## src/rtl/imem_loader.sv

```systemverilog
// imem_loader: framed byte-stream loader that fills instruction memory and releases cpu reset after a checksum-verified frame
module imem_loader #(
  parameter int DEPTH = 1024
) (
  input  logic        clk,
  input  logic        rst,
  input  logic        byte_valid,
  input  logic [7:0]  byte_data,
  output logic        byte_ready,
  output logic        wr_en,
  output logic [31:0] wr_addr,
  output logic [31:0] wr_data,
  output logic        cpu_rst,
  output logic        done,
  output logic        error,
  output logic [31:0] checksum
);
  localparam int IW = $clog2(DEPTH + 1);
  typedef enum logic [2:0] {HDR, DATA, CSUM, DONE, ERR} state_t;
  state_t state, state_nxt;
  logic [1:0] cnt;
  logic [23:0] sh;
  logic [31:0] word;
  logic [IW-1:0] n, idx;
  logic acc, last;
  assign byte_ready = !rst && (state == HDR || state == DATA || state == CSUM);
  assign acc = byte_valid && byte_ready;
  assign last = acc && cnt == 2'd3;
  assign word = {byte_data, sh};
  always_comb begin
    state_nxt = !last ? state :
                state == HDR  ? (word > 32'(DEPTH) ? ERR : word == '0 ? CSUM : DATA) :
                state == DATA ? (idx == n - IW'(1) ? CSUM : DATA) :
                state == CSUM ? (word == checksum ? DONE : ERR) : state;
  end
  always_ff @(posedge clk) begin
    if (rst) begin
      state <= HDR;
      cnt <= '0;
      sh <= '0;
      n <= '0;
      idx <= '0;
      wr_en <= 1'b0;
      wr_addr <= '0;
      wr_data <= '0;
      checksum <= '0;
      done <= 1'b0;
      error <= 1'b0;
      cpu_rst <= 1'b1;
    end else begin
      state <= state_nxt;
      cnt <= state_nxt != state ? 2'd0 : cnt + 2'(acc);
      if (acc) sh <= {byte_data, sh[23:8]};
      wr_en <= last && state == DATA;
      if (last && state == HDR) begin
        n <= word[IW-1:0];
        idx <= '0;
      end
      if (last && state == DATA) begin
        wr_addr <= 32'(idx) << 2;
        wr_data <= word;
        checksum <= checksum + word;
        idx <= idx + IW'(1);
      end
      done <= state_nxt == DONE;
      error <= state_nxt == ERR;
      cpu_rst <= state_nxt != DONE;
    end
  end
endmodule

```

## config.mk

```make
export PLATFORM = asap7
export DESIGN_NAME = imem_loader
export DESIGN_NICKNAME = d
export VERILOG_FILES = /design/src/rtl/imem_loader.sv
export SDC_FILE = /design/constraint.sdc
export NUM_CORES = 1
export LEC_CHECK = 0
export ABC_AREA = 1
export BUFFER_PORTS_ARGS = -buffer_cell BUFx3_ASAP7_75t_R
export CAP_MARGIN = 30
export CORE_ASPECT_RATIO = 1.1
export CORE_MARGIN = 2
export CORE_UTILIZATION = 45
export CORNER = BC
export DETAILED_ROUTE_END_ITERATION = 7
export MAX_ROUTING_LAYER = M5
export PLACE_DENSITY_LB_ADDON = 0.15
export SLEW_MARGIN = 10
export SYNTH_ARGS = -nofsm -noshare
export SYNTH_HDL_FRONTEND = slang
export SYNTH_SLANG_ARGS = --single-unit
```

## constraint.sdc

```tcl
# times in ps, capacitances in fF
create_clock -name clk -period 618 [get_ports clk]
set_input_delay 61.8 -clock clk [delete_from_list [all_inputs] [get_ports clk]]
set_output_delay 61.8 -clock clk [all_outputs]
set_load 2 [all_outputs]
```

After elaboration in Yosys (flattened, before gate mapping):

Cells that the tools add are included.

* $add $sub $neg: 4
* order comparisons: 1
* equality and inequality tests: 9
* multiplexer cells: 10
* reduce and logical (&&, ||, !) cells: 12

Operators with widths (number)
* $add A32 B32 Y32: 1
* $eq A32 B32 Y1: 1
* $gt A32 B11 Y1 const B: 1
* $logic_not A32 Y1: 1
* $mux W11: 2
* $mux W3: 6
* $add A11 B1 Y11 const B: 1
* $eq A11 B11 Y1: 1
* $sub A11 B1 Y11 const B: 1
* $eq A3 B2 Y1 const B: 2
* $logic_and A1 B1 Y1: 5
* $mux W2: 2
* $eq A3 B1 Y1 const B: 1
* $eq A3 B3 Y1 const B: 1
* $logic_not A3 Y1: 1
* $ne A3 B2 Y1 const B: 1
* $ne A3 B3 Y1: 1
* $add A2 B1 Y2: 1
* $eq A2 B2 Y1 const B: 1
* $logic_or A1 B1 Y1: 2
* $reduce_bool A2 Y1: 1
* $reduce_or A2 Y1: 1
* $logic_not A1 Y1: 1

* bits in registers: 130
* output and inout bits: 101
* logic and storage cells: 48

Depth between registers and ports, before layout:

Gate-level depths: netlist of run 1.

* word-level depth: 9
* depth in mapped cells: 14
* depth with buffers taken out: 13

Worst setup path before layout of run 1:

No wires, ideal clock.

* path type: register to register
* start: register n[1]
* end: register done
* arrival: 235.2 ps
* data required time: 603.1 ps
* slack: 367.9 ps
* cell stages (with the launch flop): 14
* path buffers: 0
* period minus slack after synthesis: 250.1 ps
* cells stage by stage: DFFHQNx1 NAND2x2 NOR2x2 NAND2x2 OAI21x1 INVx1 NOR2x1 XOR2x2 NOR2x1 AOI21x1 OAI21x1 INVx1 NAND3x2 INVx3

* longest elaborated chain between the ends: 7

Ends and longest elaborated chain
* from (decl): line 24 `logic [IW-1:0] n, idx;`
* from (signal assigned): line 56 `n <= word[IW-1:0];`
* $sub A11 B1 Y11: line 33 `state == DATA ? (idx == n - IW'(1) ? CSUM : DATA) :`
* $eq A11 B11 Y1: line 33
* $mux W2: line 33
* $mux W3: line 33
* $mux W3: line 32 `state == HDR ? (word > 32'(DEPTH) ? ERR : word == '0 ? CSUM : DATA) :`
* $mux W3: line 31 `state_nxt = !last ? state :`
* $eq A3 B2 Y1: line 65 `done <= state_nxt == DONE;`
* to (signal assigned): line 47 `done <= 1'b0;`
* to (signal assigned): line 65
* to (decl): line 14 `output logic done,`

Every way passes these cells.
A chain may end at the register's enable or synchronous reset.

Final worst setup path of run 1:

* start: register state[0]
* end: register checksum[28]

* longest elaborated chain between the ends: 7
* elaborated cells on any way between the ends: 9
* those cells by class: eq/ne (2); reduce/logical (7)

Ends and longest elaborated chain
* from (decl): line 20 `state_t state, state_nxt;`
* from (signal assigned): line 51 `state <= state_nxt;`
* $eq A3 B1 Y1 / $logic_not A3 Y1 (equally long branches): line 26, 59
* $logic_or A1 B1 Y1 (2 in series): line 26 `assign byte_ready = !rst && (state == HDR || state == DATA || state == CSUM);`
* $logic_and A1 B1 Y1: line 26
* $logic_and A1 B1 Y1: line 27 `assign acc = byte_valid && byte_ready;`
* $logic_and A1 B1 Y1: line 28 `assign last = acc && cnt == 2'd3;`
* $logic_and A1 B1 Y1 (*): line 59 `if (last && state == DATA) begin`
* to (signal assigned): line 62 `checksum <= checksum + word;`
* to (decl): line 16 `output logic [31:0] checksum`

Mark *: on every way between the ends. The rest lies on a longest branch, timed or not.

==> impl_results.md, run 1 <==
* Power Dens Cells at 5820 nW/um2
* M3 WL at about 1.5 mm
* Vias in the first global route at 8437
* Most used flip-flop cell after synthesis: DFFHQNx1
* Reg clk slew, reported paths at 12 ps
* # setup viols final at 0
* Critical path type: flop to flop
* Post-Route WL at 3.02 mm
* Worst endpoint required time at 671 ps
* Worst reg2reg startpoint: state[0]$_SDFF_PP0_
* Antenna-violating nets left at 0
* Slew Limit Fails at 0
* Skew-Pair Late Insertion Delay at between 60 and 70 ps
* Cell Area, Synth at 133 um2
* M2 WL at 1.19 mm
* CTS-repair resized insts at 0
* Setup bufs post-CTS at 0
* Clock root buffer: BUFx4
* Final GP Congestion at 0.634
* DRT Pass-1 Iters at 3
* CP cell instances: INVx5, AO21x2, NOR2x2, NAND2x2, NOR2x2, AND3x2, INVx2, BUFx12f, BUFx16f, OA21x2, AOI21x1
* Via Count at 9012
* CTS Sinks at 130
* Die ar. at 449 um2
* CTS tree: built
* Leading cell type in the layout, fill and taps excluded: INVx1
* M4 routed WL at between 200 and 250 um
* H-Tree Depth at 4
* Share of cells above drive strength 1 at 0.384
* Unrepaired setup endpoints after global routing: no
* Clock buffer depth at 2
* Avg Vias per Cell at 6.73
* CP max stage delay at roughly 64 ps
* Drt drc at 0
* Nets at 1207
* Commonest non-fill, non-tap cells in the layout: 188 x INVx1, 162 x OA21x2, 130 x DFFHQNx1, 98 x NOR2x1, 91 x BUFx3
* GRT Overall Usage at 0.107
* DR iter-0 viols at 133
* Slowest cell on crit path: DFFHQNx1
* Core box area at about 290 um2
* Fin crit share at 0.532
* Worst hold path class: input pin to flop
* Status: complete, no violations
* CP startpoint: state[0]$_SDFF_PP0_
* Avg WL per Cell at between 2 and 2.5 um
* Synth async-reset ratio at 0
* First-pass GRT wire length at 4.65 mm
* CP max FO at 37
* M4 Track Usage GR at 0.0238
* Final Skew at roughly 4.2 ps
* Max cap viols at 0
* Synth cell types at 41
* M3 Usage GRT at 0.176
* Most used cell, CP: NOR2x2
* Lkg Pwr at approximately 0.11 uW
* Yosys warns at 1
* Cell Rows at 66
* Family with the most delay on the worst path: simple AND/OR/NAND/NOR gates
* Pin count of the biggest net entering global routing at 59
* Max_slew headroom at 0.442
* Sequential area share after synthesis at 0.286
* Highest Clock Rate at 3.04 GHz
* Syn Inst Count at 1131
* Final hold vios at 0
* Crit path buf inv count at 4
* TritonCTS buffer count at 17
* Area Growth Syn to Fin at 11.6%
* Hold Buf Count CTS at 0
* Post-route total power at 862 uW
* DIE HEIGHT at around 22 um
* M2 Use GR at 0.180
* Worst setup SP type: flop
* Yosys reg bits at 130
* Crit path DAT at ~380 ps
* Initial cell density of the core at 0.457
* Port bufs at 90
* Layer with the highest usage: M2
* Final cell count without fillers at 1339
* Worst IR drop on VDD at ~0.0039 V
* Synthesized area per cell at roughly 0.12 um2
* Startpoint of the worst hold path: byte_data[2]
* Sum Neg Setup Slack at 0 ps
* Min cycle time layout at 329 ps
* Die width at 20.4 um
* Least-Margin Pin Slew at 179 ps
* Ant diodes at 0
* Hpwl dp at 2.40 mm
* Critical Path Sink Type: flop
* Ports at 112
* Final global-route overflow total at 0
* Dpl cells at 1308
## sequential cells by signal (all words and copies together) (netlist names)
name      cells
n            11
done          1
sh           24
state         3
wr_en         1
error         1
checksum     32
idx          11
wr_data      32
wr_addr      11
cnt           2
cpu_rst       1
## path summary, 6_finish.rpt
path	slack, ps	end	depth (start not counted)
min reg2reg	49	checksum[1]$_SDFFE_PP0P_	1
min	18	sh[18]$_SDFFE_PP0P_	2
max	289	checksum[28]$_SDFFE_PP0P_	11
max reg2reg	289	checksum[28]$_SDFFE_PP0P_	11
## per-layer routing
metal	up-vias	share of wire
M7	-	0
M6	0	0
M5	0	0.026
M4	76	0.069
M3	331	0.51
M2	4924	0.39
M1	3681	-
## synthesized netlist by cell type, types with 8 or more instances
master,count,area [um2]
OAI21x1,41,4.78
NAND3x1,14,2.25
BUFx3,8,0.700
XOR2x2,55,8.82
NAND2x1,76,6.65
XNOR2x2,39,6.25
AND2x2,47,4.11
OA21x2,162,16.5
DFFHQNx1,130,37.9
NOR3x1,9,1.44
INVx1,189,8.27
AOI21x1,60,7.00
BUFx2,59,4.30
NOR2x1,98,8.57
AND4x1,12,1.22
AND3x1,26,2.27
AO21x1,57,4.99
## layout make-up
type | instances | area [um2]
fillers | 1595 | 142
multi-input cells | 736 | 80.8
flip-flops and latches | 130 | 37.9
repair buffers | 95 | 9.01
inverters | 194 | 8.65
clock buffers | 27 | 6.15
well taps | 132 | 3.85
tie cells | 21 | 0.919
clock inverters | 4 | 0.846
## where the power goes
group	total [uW]	switching, uW	internal [uW]
Combinational	94.1	50.6	43.4
Sequential	333	9.94	323
Clock	434	145	289
Total	862	205	656
## cells by family after synthesis
family          share of synthesized area
compound gates                      0.268
xor+xnor                            0.114
flops                               0.286
fa+ha+maj                         0.00648
buf+inv                             0.106
other cells                      0.000329
simple gates                        0.221
## metrics by stage
stage          worst slack, ps   util  hold slack [ps]  instance area, um2
6_report                   289  0.510             17.7                 148
5_1_grt                    274  0.510             13.8                 148
4_1_cts                    294  0.510             14.8                 148
3_5_place_dp               272  0.486             48.0                 141
3_3_place_gp               262  0.483             47.8                 140
2_1_floorplan              368      -             44.4                 134
No activity file was read; power rests on OpenSTA's default activity.
==> inputs of run 2 (changes only) <==
--- a/config.mk
+++ b/config.mk
@@ -5,7 +5,7 @@
 export SDC_FILE = /design/constraint.sdc
 export NUM_CORES = 1
 export LEC_CHECK = 0
-export ABC_AREA = 1
+export ABC_AREA = 0
 export BUFFER_PORTS_ARGS = -buffer_cell BUFx3_ASAP7_75t_R
 export CAP_MARGIN = 30
 export CORE_ASPECT_RATIO = 1.1
==> constraint.sdc (replaced) <==
# times in ps, capacitances in fF
create_clock -name clk -period 290 [get_ports clk]
set_input_delay 29 -clock clk [delete_from_list [all_inputs] [get_ports clk]]
set_output_delay 29 -clock clk [all_outputs]
set_load 2 [all_outputs]
==> impl_results.md, run 2 <==
* Status: finished, violations left
* Failing checks: negative setup slack
* DRT Pass-1 Iters at 4 (+1)
* Slew Limit Fails at 0 (unchanged)
* Fillcell total at 1468 (-8.0%)
* Synth async-reset ratio at 0 (unchanged)
* Synth area leader: DFFHQNx1
* Initial cell density of the core at 0.462 (+0.00516)
* Final global-route overflow total at 0 (unchanged)
* Ports at 112 (unchanged)
* H-Tree Depth at 4 (unchanged)
* Sum Neg Setup Slack at -3.36 ps (-3.36 ps)
* Nets at 1184 (-1.9%)
* Lkg Pwr at 0.109 uW (+0.12%)
* Synth cell types at 46 (+12%)
* Unrepaired setup endpoints after global routing: yes
* Least-Margin Pin Slew at 125 ps (-53.5 ps)
* Vias in the first global route at 8569 (+1.6%)
* Worst hold path class: input pin to flop
* Cell Rows at 63 (-4.5%)
* DR iter-0 viols at 213 (+60%)
* # setup viols final at 3 (+3)
* Critical Path Sink Type: flop
* Final cell count without fillers at 1310 (-2.2%)
* Critical path type: flop to flop
* Hpwl dp at 2.33 mm (-3.1%)
* Crit path DAT at 349 ps (-32 ps)
* WHS Path Cells at 4 (+2)
* Cell Area, Synth at 123 um2 (-7.0%)
* Largest family of logic cells by synthesized area: simple AND/OR/NAND/NOR gates
* Pin count of the biggest net entering global routing at 44 (-25%)
* Post-Route WL at 3.04 mm (+0.80%)
* Final hold vios at 0 (unchanged)
* Die ar. at 423 um2 (-5.7%)
* TritonCTS buffer count at 17 (unchanged)
* Top cells by area, synth: DFFHQNx1 31%, OA211x2 7.4%, XNOR2x2 6.1%
* Leading cell types by count after synthesis: 139 x INVx1, 130 x DFFHQNx1, 81 x NAND2x1
* Avg Vias per Cell at 7.20 (+6.9%)
* Dpl ws at -4.30 ps (-276 ps)
* Core box area at 267 um2 (-8.0%)
* Worst endpoint required time at 347 ps (-324 ps)
* Top flop regs: checksum (32), wr_data (32), sh (24)
* Max cap viols at 0 (unchanged)
* Compound-gate portion of the synthesized area at 0.224 (-0.0439)
* Reg clk slew, reported paths at 14 ps (+2 ps)
* GRT Overall Usage at 0.112 (+0.00486)
* Power Dens Cells at 12400 nW/um2 (+110%)
* Worst setup SP type: flop
* Worst reg2reg startpoint: sh[1]$_SDFFE_PP0P_
* Synthesized area per cell at 0.121 um2 (+3.1%)
* Worst-case reg-to-reg path depth at 11 (unchanged)
* Dpl cells at 1270 (-2.9%)
* First-pass GRT wire length at 4.61 mm (-0.88%)
* Avg WL per Cell at 2.32 um (+3.0%)
* Via Count at 9429 (+4.6%)
* Fin area at 144 um2 (-2.5%)
* CTS Sinks at 130 (unchanged)
* Die width at 19.8 um (-2.9%)
* Share of cells above drive strength 1 at 0.446 (+0.0624)
* Final GP Congestion at 0.652 (+2.8%)
* Share of Yosys cell area claimed by the top area cell type at 0.307 (+0.0214)
* Post-synthesis xor/xnor area fraction at 0.104 (-0.00966)
* Top-count cell post-synth: INVx1
* Post-synthesis simple-gate area fraction at 0.228 (+0.00689)
* Placed instance area at 139 um2 (-1.8%)
* DIE HEIGHT at 21.4 um (-2.9%)
* Max_slew headroom at 0.609 (+0.167)
* Yosys reg bits at 130 (unchanged)
* Ant diodes at 0 (unchanged)
* Antenna-violating nets left at 0 (unchanged)
* Adder-cell area share of the yosys netlist at 0.0272 (+0.0207)
* CTS-repair resized insts at 0 (unchanged)
* Highest Clock Rate at 3.43 GHz (+13%)
* CP max stage delay at 47 ps (-16 ps)
* RR Endpoint: checksum[30]$_SDFFE_PP0P_
* Sequential area share after synthesis at 0.307 (+0.0214)
* Clock buffer depth at 2 (unchanged)
* Skew-Pair Late Insertion Delay at 64 ps (about the same)
* Fin crit share at 1.01 (+0.475)
* Final Skew at 5.26 ps (+1.01 ps)
* Leading cell type in the layout, fill and taps excluded: BUFx3
* Clock root buffer: BUFx4
* Reg2Reg Setup Slack at -2 ps (-291 ps)
* Worst IR drop on VDD at 0.00539 V (+37%)
* Critical Path Sink: checksum[30]$_SDFFE_PP0P_
* Commonest non-fill, non-tap cells in the layout: 190 x BUFx3, 137 x INVx1, 129 x DFFHQNx1, 81 x NAND2x1, 78 x OA211x2
* Port bufs at 90 (unchanged)
* CP cell instances: INVx2, FAx1, MAJx2, MAJx2, OA222x2, OR4x1, AO21x2, AND2x4, OR4x1, AND5x1, OR3x1
* Yosys warns at 1 (unchanged)
* Syn Inst Count at 1020 (-9.8%)
* Final WS setup at -1.88 ps (-291 ps)
* Area Growth Syn to Fin at 16.9%
* Slowest cell on crit path: DFFHQNx2
* CP max FO at 4 (-89%)
* Most used flip-flop cell after synthesis: DFFHQNx1
* CP startpoint: sh[1]$_SDFFE_PP0P_
* Drt drc at 0 (unchanged)
* CTS tree: built
* Min cycle time layout at 292 ps (-36.8 ps)
-- run 2: per-layer routing --
layer	up-vias	wire [um]	track usage
M4	93	216	0.0224
M7	-	0	-
M6	0	0	-
M3	432	1550	0.182
M2	5190	1180	0.189
M1	3714	-	-
M5	0	92	0.0222
-- run 2: repair_timing --
item | CTS | global route
gates cloned | 0 | 0
hold endpoints to repair | 5 | 0
pin swaps | 2 | 7
hold buffers | 6 | 0
endpoints found under the setup margin | 4 | 11
setup buffers | 1 | 2
-- run 2: cell type report --
type	count	area, um2	share of cell area
Inverter	141	6.24	0.0432
Sequential cell	130	37.9	0.263
Tie cell	21	0.919	0.00636
Clock buffer	24	4.53	0.0314
Timing Repair Buffer	206	18.5	0.128
Multi-Input combinational cell	655	72.1	0.499
Clock inverter	7	0.539	0.00374
Tap cell	126	3.67	0.0254
-- run 2: through the flow --
stage                      util  total power, uW  hold slack (ps)
after CTS                 0.540             1790            0.199
after detailed placement  0.519             1070             36.3
after global placement    0.519             1070             36.1
after global routing      0.540             1830            0.473
final                     0.540             1790             2.31
after floorplan               -             1000             31.6
-- run 2: where the power goes --
group | total (uW) | switching (uW) | internal, uW
logic | 334 | 167 | 167
clock network | 733 | 293 | 441
registers | 722 | 19.8 | 702
-- run 2: kinds of logic after synthesis --
kind of cell | count (synthesis)
other | 1
adder cells (fa/ha/maj) | 25
AO/OA/AOI/OAI | 244
AND/OR/NAND/NOR | 306
buffers and inverters | 234
XOR/XNOR | 80
flip-flops | 130
-- run 2: critical path: cells and delay by family, from the launching register on --
family,cells,cell delay (ps)
AND/OR/NAND/NOR,5,108
AO/OA/AOI/OAI,2,50
buffers and inverters,1,12
flip-flops,1,47
adder cells (fa/ha/maj),3,65
-- run 2: worst min-delay path by stage --
stage,start,end,slack [ps]
after CTS,byte_data[7],sh[23]$_SDFFE_PP0P_,0.2
after global routing,byte_data[5],sh[21]$_SDFFE_PP0P_,0.5
after global placement,wr_addr[11]$_SDFFE_PP0P_,wr_addr[11]$_SDFFE_PP0P_,36
after detailed placement,wr_addr[11]$_SDFFE_PP0P_,wr_addr[11]$_SDFFE_PP0P_,36
final,byte_data[7],sh[23]$_SDFFE_PP0P_,2
after floorplan,byte_data[0],sh[16]$_SDFFE_PP0P_,32
==> inputs of run 3 (changes only) <==
--- a/config.mk
+++ b/config.mk
@@ -9,7 +9,7 @@
 export BUFFER_PORTS_ARGS = -buffer_cell BUFx3_ASAP7_75t_R
 export CAP_MARGIN = 30
 export CORE_ASPECT_RATIO = 1.1
-export CORE_MARGIN = 2
+export CORE_MARGIN = 0.75
 export CORE_UTILIZATION = 45
 export CORNER = BC
 export DETAILED_ROUTE_END_ITERATION = 7
==> constraint.sdc (replaced) <==
# times in ps, capacitances in fF
create_clock -name clk -period 365 [get_ports clk]
set_input_delay 36.5 -clock clk [delete_from_list [all_inputs] [get_ports clk]]
set_output_delay 36.5 -clock clk [all_outputs]
set_load 2 [all_outputs]
==> impl_results.md, run 3 (same netlist as run 2, synthesis figures left out) <==
* Status: complete, no violations
* Avg Vias per Cell at 7.34 (+1.9%)
* Power Dens Cells at 11600 nW/um2 (-6.7%)
* Hpwl dp at 2.02 mm (-13%)
* Final Skew at 4.24 ps (-1.01 ps)
* Multi-input gate area at 72.0 um2 (-0.16%)
* FF+latch area at 37.9 um2 (about the same)
* TritonCTS buffer count at 17 (unchanged)
* Worst endpoint required time at 425 ps (+78 ps)
* Clock root buffer: BUFx4
* Least-Margin Pin Slew at 115 ps (-10.6 ps)
* Core box area at 272 um2 (+1.9%)
* Cell Rows at 64 (+1.6%)
* Vias in the first global route at 8265 (-3.5%)
* Drt drc at 0 (unchanged)
* Lkg Pwr at 0.0996 uW (-9.0%)
* Top flop regs: checksum (32), wr_data (32), sh (24)
* Worst setup SP type: flop
* CTS tree: built
* Min cycle time layout at 322 ps (+29.9 ps)
* Startpoint of the worst hold path: byte_data[0]
* Skew-Pair Late Insertion Delay at 64 ps (about the same)
* Highest Clock Rate at 3.11 GHz (-9.3%)
* M3 WL at 1.39 mm (-11%)
* Die width at 17.3 um (-13%)
* Ports at 112 (unchanged)
* H-Tree Depth at 4 (unchanged)
* CTS-repair resized insts at 0 (unchanged)
* CP max FO at 6 (+2)
* DR iter-0 viols at 181 (-15%)
* Port bufs at 90 (unchanged)
* Fin crit share at 0.882 (-0.125)
* Ant diodes at 0 (unchanged)
* Area Growth Syn to Fin at 11.9%
* CTS Sinks at 130 (unchanged)
* Post-route total power at 1600 uW (-11%)
* Slew Limit Fails at 0 (unchanged)
* Sum Neg Setup Slack at 0 ps (+3.36 ps)
* Die ar. at 326 um2 (-23%)
* Max_slew headroom at 0.642 (+0.0331)
* CP startpoint: sh[1]$_SDFFE_PP0P_
* Commonest non-fill, non-tap cells in the layout: 139 x INVx1, 130 x DFFHQNx1, 106 x BUFx3, 81 x NAND2x1, 78 x OA211x2
* Via Count at 8971 (-4.9%)
* Nets at 1094 (-7.6%)
* Clock buffer depth at 2 (unchanged)
* DRT Pass-1 Iters at 4 (unchanged)
* Fillcell total at 1502 (+2.3%)
* Initial cell density of the core at 0.453 (-0.00878)
* Worst hold path class: input pin to flop
* Worst IR drop on VDD at 0.00518 V (-3.9%)
* First-pass GRT wire length at 4.33 mm (-6.1%)
* Crit path DAT at 382 ps (+32 ps)
* Leading cell type in the layout, fill and taps excluded: INVx1
* Pin count of the biggest net entering global routing at 49 (+11%)
* Final GP Congestion at 0.671 (+2.9%)
* Critical Path Sink Type: flop
* M4 routed WL at 157 um (-27%)
* Final hold vios at 0 (unchanged)
* GRT Overall Usage at 0.135 (+0.0232)
* Antenna-violating nets left at 0 (unchanged)
* Max cap viols at 0 (unchanged)
* Worst reg2reg startpoint: sh[1]$_SDFFE_PP0P_
* # setup viols final at 0 (-3)
* Critical path type: flop to flop
* M2 WL at 1.17 mm (-0.76%)
* Share of cells above drive strength 1 at 0.397 (-0.0487)
* DIE HEIGHT at 18.9 um (-12%)
* Avg WL per Cell at 2.28 um (-1.9%)
* Final global-route overflow total at 0 (unchanged)
* Unrepaired setup endpoints after global routing: no
* Post-Route WL at 2.79 mm (-8.4%)
* Reg clk slew, reported paths at 12 ps (-2 ps)
## run 3: cell types whose count changed in the layout (fill, tap and decap cells not counted), sizes merged
cell,delta
INV,-1
CKINVDC,+1
BUF,-89
## run 3: path summary, 6_finish.rpt
check | slack (ps) | to | cells after the start
setup / recovery | 43 | checksum[30]$_SDFFE_PP0P_ | 11
hold / removal | 7 | sh[16]$_SDFFE_PP0P_ | 4
setup reg to reg | 43 | checksum[30]$_SDFFE_PP0P_ | 11
hold reg to reg | 37 | wr_addr[11]$_SDFFE_PP0P_ | 1
## run 3: layout make-up
type	count	area share
Inverter	141	0.0449
Sequential cell	130	0.274
Clock inverter	7	0.00654
Tap cell	128	0.0270
Timing Repair Buffer	116	0.0734
Multi-Input combinational cell	655	0.521
Tie cell	21	0.00664
Clock buffer	25	0.0467
## run 3: repair_timing
action                                 4_1_cts  5_1_grt
setup buffers                                0        0
endpoints found under the hold margin        8        0
hold buffers                                 8        0
## run 3: routing by layer
layer / part of all wire / track usage
M2: 0.42 / 0.241
M3: 0.50 / 0.212
M4: 0.056 / 0.0258
M5: 0.024 / 0.0251
M6: 0 / -
M7: 0 / -
## run 3: per-stage QoR
stage / instances / area (um2) / util / hold slack (ps) / setup WS, ps
3_5_place_dp: 1183 / 130 / 0.478 / 36.9 / 41.8
6_report: 1223 / 138 / 0.507 / 7.13 / 43.2
4_1_cts: 1223 / 138 / 0.507 / 4.15 / 45.5
5_1_grt: 1223 / 138 / 0.507 / 4.27 / 35.6
3_3_place_gp: 1183 / 130 / 0.478 / 36.7 / 45.4
2_1_floorplan: 1040 / 124 / - / 35.1 / 60.8
## run 3: where the power goes
group	total (uW)	internal, uW	switching (uW)
Combinational	219	109	110
Sequential	587	558	29.7
Clock	791	528	263
## run 3: critical path, stage by stage, from the launching register on
cell and delay (ps):
DFFHQNx1 50, INVx1 23, FAx1 26, MAJx2 26, MAJx2 23, OA222x2 28, OR4x1 31, AO21x2 24
AND2x2 22, OR4x1 26, AND5x1 17, OR3x1 21
